File: src/rtl/ascon_pkg.sv
// Shared types, round constants and the word-level round helpers for the Ascon permutation.
// The state is x0..x4, with x0 in the most significant 64 bits of the packed struct.
package ascon_pkg;

  typedef struct packed {
    logic [63:0] x0;
    logic [63:0] x1;
    logic [63:0] x2;
    logic [63:0] x3;
    logic [63:0] x4;
  } ascon_state_t;

  typedef enum logic [1:0] {StIdle, StRun, StDone} perm_state_e;

  localparam int unsigned MAX_ROUNDS = 16;

  // Element [i] is C[i]; element [0] sits rightmost.
  localparam logic [15:0][7:0] ROUND_CONST = {
    8'h4b, 8'h5a, 8'h69, 8'h78, 8'h87, 8'h96, 8'ha5, 8'hb4,
    8'hc3, 8'hd2, 8'he1, 8'hf0, 8'h0f, 8'h1e, 8'h2d, 8'h3c
  };

  function automatic logic [63:0] rotr64(input logic [63:0] x, input int unsigned n);
    return (x >> n) | (x << (64 - n));
  endfunction

  function automatic ascon_state_t ascon_linear(input ascon_state_t s);
    ascon_state_t o;
    o.x0 = s.x0 ^ rotr64(s.x0, 19) ^ rotr64(s.x0, 28);
    o.x1 = s.x1 ^ rotr64(s.x1, 61) ^ rotr64(s.x1, 39);
    o.x2 = s.x2 ^ rotr64(s.x2, 1) ^ rotr64(s.x2, 6);
    o.x3 = s.x3 ^ rotr64(s.x3, 10) ^ rotr64(s.x3, 17);
    o.x4 = s.x4 ^ rotr64(s.x4, 7) ^ rotr64(s.x4, 41);
    return o;
  endfunction

  function automatic ascon_state_t ascon_const_add(input ascon_state_t s, input logic [7:0] c);
    ascon_state_t o;
    o = s;
    o.x2 = s.x2 ^ {56'b0, c};
    return o;
  endfunction

endpackage

File: src/rtl/ascon_round.sv
// One combinational Ascon round: constant addition, S-box layer, linear diffusion.
module ascon_round
  import ascon_pkg::*;
(
  input  ascon_state_t state_i,
  input  logic [7:0]   const_i,
  output ascon_state_t state_o
);

  ascon_state_t w_added;
  ascon_state_t w_sbox;

  assign w_added = ascon_const_add(state_i, const_i);

  substitution_layer u_sbox (
    .state_i (w_added),
    .state_o (w_sbox)
  );

  assign state_o = ascon_linear(w_sbox);

endmodule

File: src/rtl/substitution_layer.sv
// Bit-sliced Ascon 5-bit S-box applied in parallel to all 64 slices of the state.
module substitution_layer
  import ascon_pkg::*;
(
  input  ascon_state_t state_i,
  output ascon_state_t state_o
);

  logic [63:0] w_a0, w_a2, w_a4;
  logic [63:0] w_b0, w_b1, w_b2, w_b3, w_b4;

  assign w_a0 = state_i.x0 ^ state_i.x4;
  assign w_a4 = state_i.x4 ^ state_i.x3;
  assign w_a2 = state_i.x2 ^ state_i.x1;

  // Chi-like core: each word absorbs (~next & next-next) of its neighbours.
  assign w_b0 = w_a0 ^ (~state_i.x1 & w_a2);
  assign w_b1 = state_i.x1 ^ (~w_a2 & state_i.x3);
  assign w_b2 = w_a2 ^ (~state_i.x3 & w_a4);
  assign w_b3 = state_i.x3 ^ (~w_a4 & w_a0);
  assign w_b4 = w_a4 ^ (~w_a0 & state_i.x1);

  assign state_o.x0 = w_b0 ^ w_b4;
  assign state_o.x1 = w_b1 ^ w_b0;
  assign state_o.x2 = ~w_b2;
  assign state_o.x3 = w_b3 ^ w_b2;
  assign state_o.x4 = w_b4;

endmodule

File: src/rtl/ascon_permutation.sv
// Iterative Ascon-p[rnd] engine: 0..16 rounds on a 320-bit state, UNROLL (1 or 2) rounds/clock.
// idx counts up from 16-r to 16 and selects the round constant directly.
module ascon_permutation
  import ascon_pkg::*;
#(
  parameter int unsigned UNROLL = 1
) (
  input  logic         clk_i,
  input  logic         rst_i,
  input  logic         start_i,
  input  logic [4:0]   rounds_i,
  input  ascon_state_t state_i,
  output logic         ready_o,
  output logic         busy_o,
  output logic         done_o,
  output ascon_state_t state_o
);

  perm_state_e  r_fsm;
  ascon_state_t r_state;
  logic [4:0]   r_idx;
  logic         r_ready, r_busy, r_done;

  ascon_state_t w_round0;
  ascon_state_t w_next;
  logic [4:0]   w_step;
  logic [4:0]   w_idx_next;
  logic [4:0]   w_rounds_eff;
  logic [4:0]   w_idx_load;

  assign w_rounds_eff = (rounds_i > 5'(MAX_ROUNDS)) ? 5'(MAX_ROUNDS) : rounds_i;
  assign w_idx_load   = 5'(MAX_ROUNDS) - w_rounds_eff;

  ascon_round u_round0 (
    .state_i (r_state),
    .const_i (ROUND_CONST[r_idx[3:0]]),
    .state_o (w_round0)
  );

  generate
    if (UNROLL == 2) begin : g_unroll2
      logic         w_one_left;
      ascon_state_t w_round1;

      assign w_one_left = (r_idx == 5'd15);

      ascon_round u_round1 (
        .state_i (w_round0),
        .const_i (ROUND_CONST[r_idx[3:0] + 4'd1]),
        .state_o (w_round1)
      );

      // Odd round counts finish with the second instance bypassed.
      assign w_next = w_one_left ? w_round0 : w_round1;
      assign w_step = w_one_left ? 5'd1 : 5'd2;
    end else begin : g_unroll1
      assign w_next = w_round0;
      assign w_step = 5'd1;
    end
  endgenerate

  assign w_idx_next = r_idx + w_step;

  always_ff @(posedge clk_i) begin
    if (rst_i) begin
      r_fsm   <= StIdle;
      r_state <= '0;
      r_idx   <= 5'(MAX_ROUNDS);
      r_ready <= 1'b1;
      r_busy  <= 1'b0;
      r_done  <= 1'b0;
    end else begin
      case (r_fsm)
        StIdle, StDone: begin
          if (start_i) begin
            r_state <= state_i;
            r_idx   <= w_idx_load;
            r_fsm   <= (w_rounds_eff == 5'd0) ? StDone : StRun;
            r_ready <= (w_rounds_eff == 5'd0);
            r_busy  <= (w_rounds_eff != 5'd0);
            r_done  <= (w_rounds_eff == 5'd0);
          end else begin
            r_fsm   <= StIdle;
            r_ready <= 1'b1;
            r_busy  <= 1'b0;
            r_done  <= 1'b0;
          end
        end
        StRun: begin
          r_state <= w_next;
          r_idx   <= w_idx_next;
          if (w_idx_next == 5'(MAX_ROUNDS)) begin
            r_fsm   <= StDone;
            r_ready <= 1'b1;
            r_busy  <= 1'b0;
            r_done  <= 1'b1;
          end
        end
        default: begin
          r_fsm   <= StIdle;
          r_ready <= 1'b1;
          r_busy  <= 1'b0;
          r_done  <= 1'b0;
        end
      endcase
    end
  end

  assign ready_o = r_ready;
  assign busy_o  = r_busy;
  assign done_o  = r_done;
  assign state_o = r_state;

endmodule

File: config.mk
export PLATFORM = ihp-sg13g2
export DESIGN_NAME = ascon_permutation
export DESIGN_NICKNAME = d
export VERILOG_FILES = /design/src/rtl/ascon_pkg.sv /design/src/rtl/ascon_round.sv /design/src/rtl/substitution_layer.sv /design/src/rtl/ascon_permutation.sv
export SDC_FILE = /design/constraint.sdc
export NUM_CORES = 2
export LEC_CHECK = 0
export CAP_MARGIN = 20
export CORE_ASPECT_RATIO = 1.1
export CORE_MARGIN = 22
export CORE_UTILIZATION = 57
export DETAILED_ROUTE_END_ITERATION = 6
export DONT_BUFFER_PORTS = 1
export PLACE_DENSITY = 0.74
export SETUP_SLACK_MARGIN = 0.02
export SLEW_MARGIN = 20
export SYNTH_ARGS = -nofsm -noshare
export SYNTH_HDL_FRONTEND = slang
export SYNTH_SLANG_ARGS = --single-unit
File: constraint.sdc
create_clock -name clk_i -period 1.6 [get_ports clk_i]
set_clock_uncertainty 0.05 [all_clocks]
set_input_delay 0.24 -clock clk_i [delete_from_list [all_inputs] [get_ports clk_i]]
set_output_delay 0.24 -clock clk_i [all_outputs]
set_load 0.005 [all_outputs]
==> results by group <==
Status
  – Status: complete, but fails checks
  – Failing checks: negative setup slack

Synthesis
  – Register area share after synthesis: 0.276
  – Syn. warnings: 1
  – Mapped Area: 0.0597 sq mm
  – Proportion of synthesized area in mux cells: 0.0392
  – Post-synthesis average cell area: 13.5 sq um
  – Netlist cell types: 29
  – Cells after Synth: 4432
  – XOR/XNOR share of the synthesized area: 0.227
  – Synth Flop Type: dfrbpq_1
  – Largest family of logic cells by synthesized area: XOR/XNOR gates
  – Simple-Gate Fraction of Synth Area: 0.209
  – Compound-gate portion of the synthesized area: 0.175
  – Yosys reg bits: 336

Die
  – Core Rows: 89
  – Die Ht: 384 um
  – Die area: 0.135 sq mm
  – Initial Utilization: 0.576
  – Die X: 353 um
  – Core Region: 0.104 sq mm
  – IO Pins: 651
  – N_taps: 0

Clock network
  – Sink Count: 336
  – Total CTS buffers: 51
  – CTS tree: done
  – Clock Latency Late Sink: 0.31 ns
  – CTS root buffer: buf_16
  – Deepest clock path buffer count: 3
  – Reg clk slew, reported paths: 0.03 ns
  – Htree depth: 3

Layout
  – Share of layout cells above drive strength 1: 0.0936
  – Multi-input logic area: 0.0390 sq mm
  – Layout area overhead: 17.6%
  – Commonest non-fill, non-tap cell in the layout: xnor2_1
  – Fin nets: 5622
  – Most frequent cells in the layout: xnor2_1 (718), buf_1 (599), a21oi_1 (518), tiehi (336), a21o_1 (320)
  – Number of diodes: 0
  – Register area: 0.0165 sq mm
  – Fillers: 5240

Detailed routing
  – Number of remaining DRC errors: 0
  – Per-cell routed wire length: 43.4 um
  – Routed Antenna Nets: 0
  – DR pass1 iterations: 5
  – Drt first-iter violations: 4698
  – Via count: 37100
  – Total Routed Length: 230000 um
  – Routed vias/inst: 7.00

Timing
  – Worst rel slew slack: 0.813
  – Peak Freq: 0.622 GHz
  – Tightest Pin Transition: 0.469 ns
  – Fin crit share: 1.00
  – Final hold vios: 0
  – Final worst slack: -0.00745 ns
  – Crit path time final: 1.61 ns
  – Final setup vio count: 2
  – Max-fanout violation count: 0
  – Setup TNS Final: -0.0124 ns
  – Max Slew Vio Count: 0

Setup path
  – Worst Reg-to-Reg Cells: 7
  – Critical path class: reg -> reg
  – Worst EP required: 1.72 ns
  – Endpoint class of the critical path: register
  – Startpoint types: register
  – Slack of the worst reg-to-reg path: -0.007 ns
  – Worst Path Arrival: 1.73 ns
  – Crit Path Max Fanout: 4

Global route
  – Vias in the first global route: 33100
  – Remaining global-route overflow: 0
  – Gr usage total: 0.211
  – Initial antenna violation count: 0
  – Largest net degree at the start of global routing: 332
  – Global-route wire length before repair: 304000 um

Hold path
  – Hold depth: 1
  – Worst Hold Class: in -> reg

Placed design
  – DP HPWL: 196000 um
  – PortBufs: 0
  – RePlAce Congestion: 0.762

Flow run
  – Maxcap violations: 0
-- cells in the mapped netlist (all sizes together), types with 112 or more instances --
| master | count | area [sq um] |
|---|---|---|
| a21o | 327 | 4150 |
| a21oi | 526 | 4770 |
| and2 | 144 | 1310 |
| buf | 506 | 3960 |
| dfrbpq | 336 | 16500 |
| mux2 | 129 | 2340 |
| nand2 | 234 | 1700 |
| nand2b | 125 | 1130 |
| nand3 | 193 | 1750 |
| nand4 | 128 | 1390 |
| nor2 | 226 | 1640 |
| nor2b | 119 | 1080 |
| nor3 | 199 | 1810 |
| o21ai | 112 | 1020 |
| xnor2 | 718 | 10400 |
| xor2 | 217 | 3150 |
-- final timing paths --
check | startpoint | end
worst max register to register | state_o[159] | state_o[78]
worst min-delay path | rst_i | state_o[12]
worst min register to register | r_idx[4] | r_fsm[1]
worst max-delay path | state_o[159] | state_o[78]
-- flip-flops by register name, indices dropped and copies added (netlist names) --
register and flops:
r_fsm 2, r_idx 5, u_round0.const_i 8, ready_o 1, state_o 320
-- per-stage QoR --
stage                     cells  worst slack (ns)  hold slack, ns   util  cell area, sq um
after floorplan            4767             0.301           0.275      -             62200
after global placement     5153           -0.0366           0.301  0.640             66400
after detailed placement   5154           -0.0151           0.306  0.640             66400
after CTS                  5231            0.0206         0.00146  0.668             69300
after global routing       5298           -0.0122          0.0122  0.677             70200
final                      5298          -0.00745          0.0290  0.677             70200
-- metal layers --
layer,vias up,wire length (um),global-route usage
Metal1,16400,-,-
Metal2,17000,86300,0.444
Metal3,3228,107000,0.366
Metal4,402,31600,0.0375
Metal5,-,4930,0.00603
-- critical path: stages, from the launching register on --
cell and delay [ns]:
dfrbpq_1 0.24, buf_2 0.15, xnor2_1 0.18, xnor2_1 0.15, buf_1 0.22, xnor2_1 0.18, xnor2_1 0.23, o21ai_1 0.08
-- repair_timing --
action	in CTS	in global routing
cloned	0	0
hold buffers	4	1
resized for setup	0	81
endpoints found under the hold margin	4	3
pin swaps	10	60
endpoints found under the setup margin	10	139
setup buffers	16	72
-- area by class of cell --
class,instances,share of cell area
tie,336,0.0347
sequential,336,0.235
multi-input combinational,3511,0.556
clock buffer,57,0.0368
inverter,78,0.00605
timing repair buffer,980,0.132
-- logic make-up after synthesis --
family                 after synthesis
AO/OA/AOI/OAI                     1013
XOR/XNOR                           935
buffers and inverters              584
flip-flops                         336
multiplexers                       129
other                                1
AND/OR/NAND/NOR                   1434
Power is not shown: default switching activity piles up to over one toggle a cycle in this logic, so the estimate is an artifact.
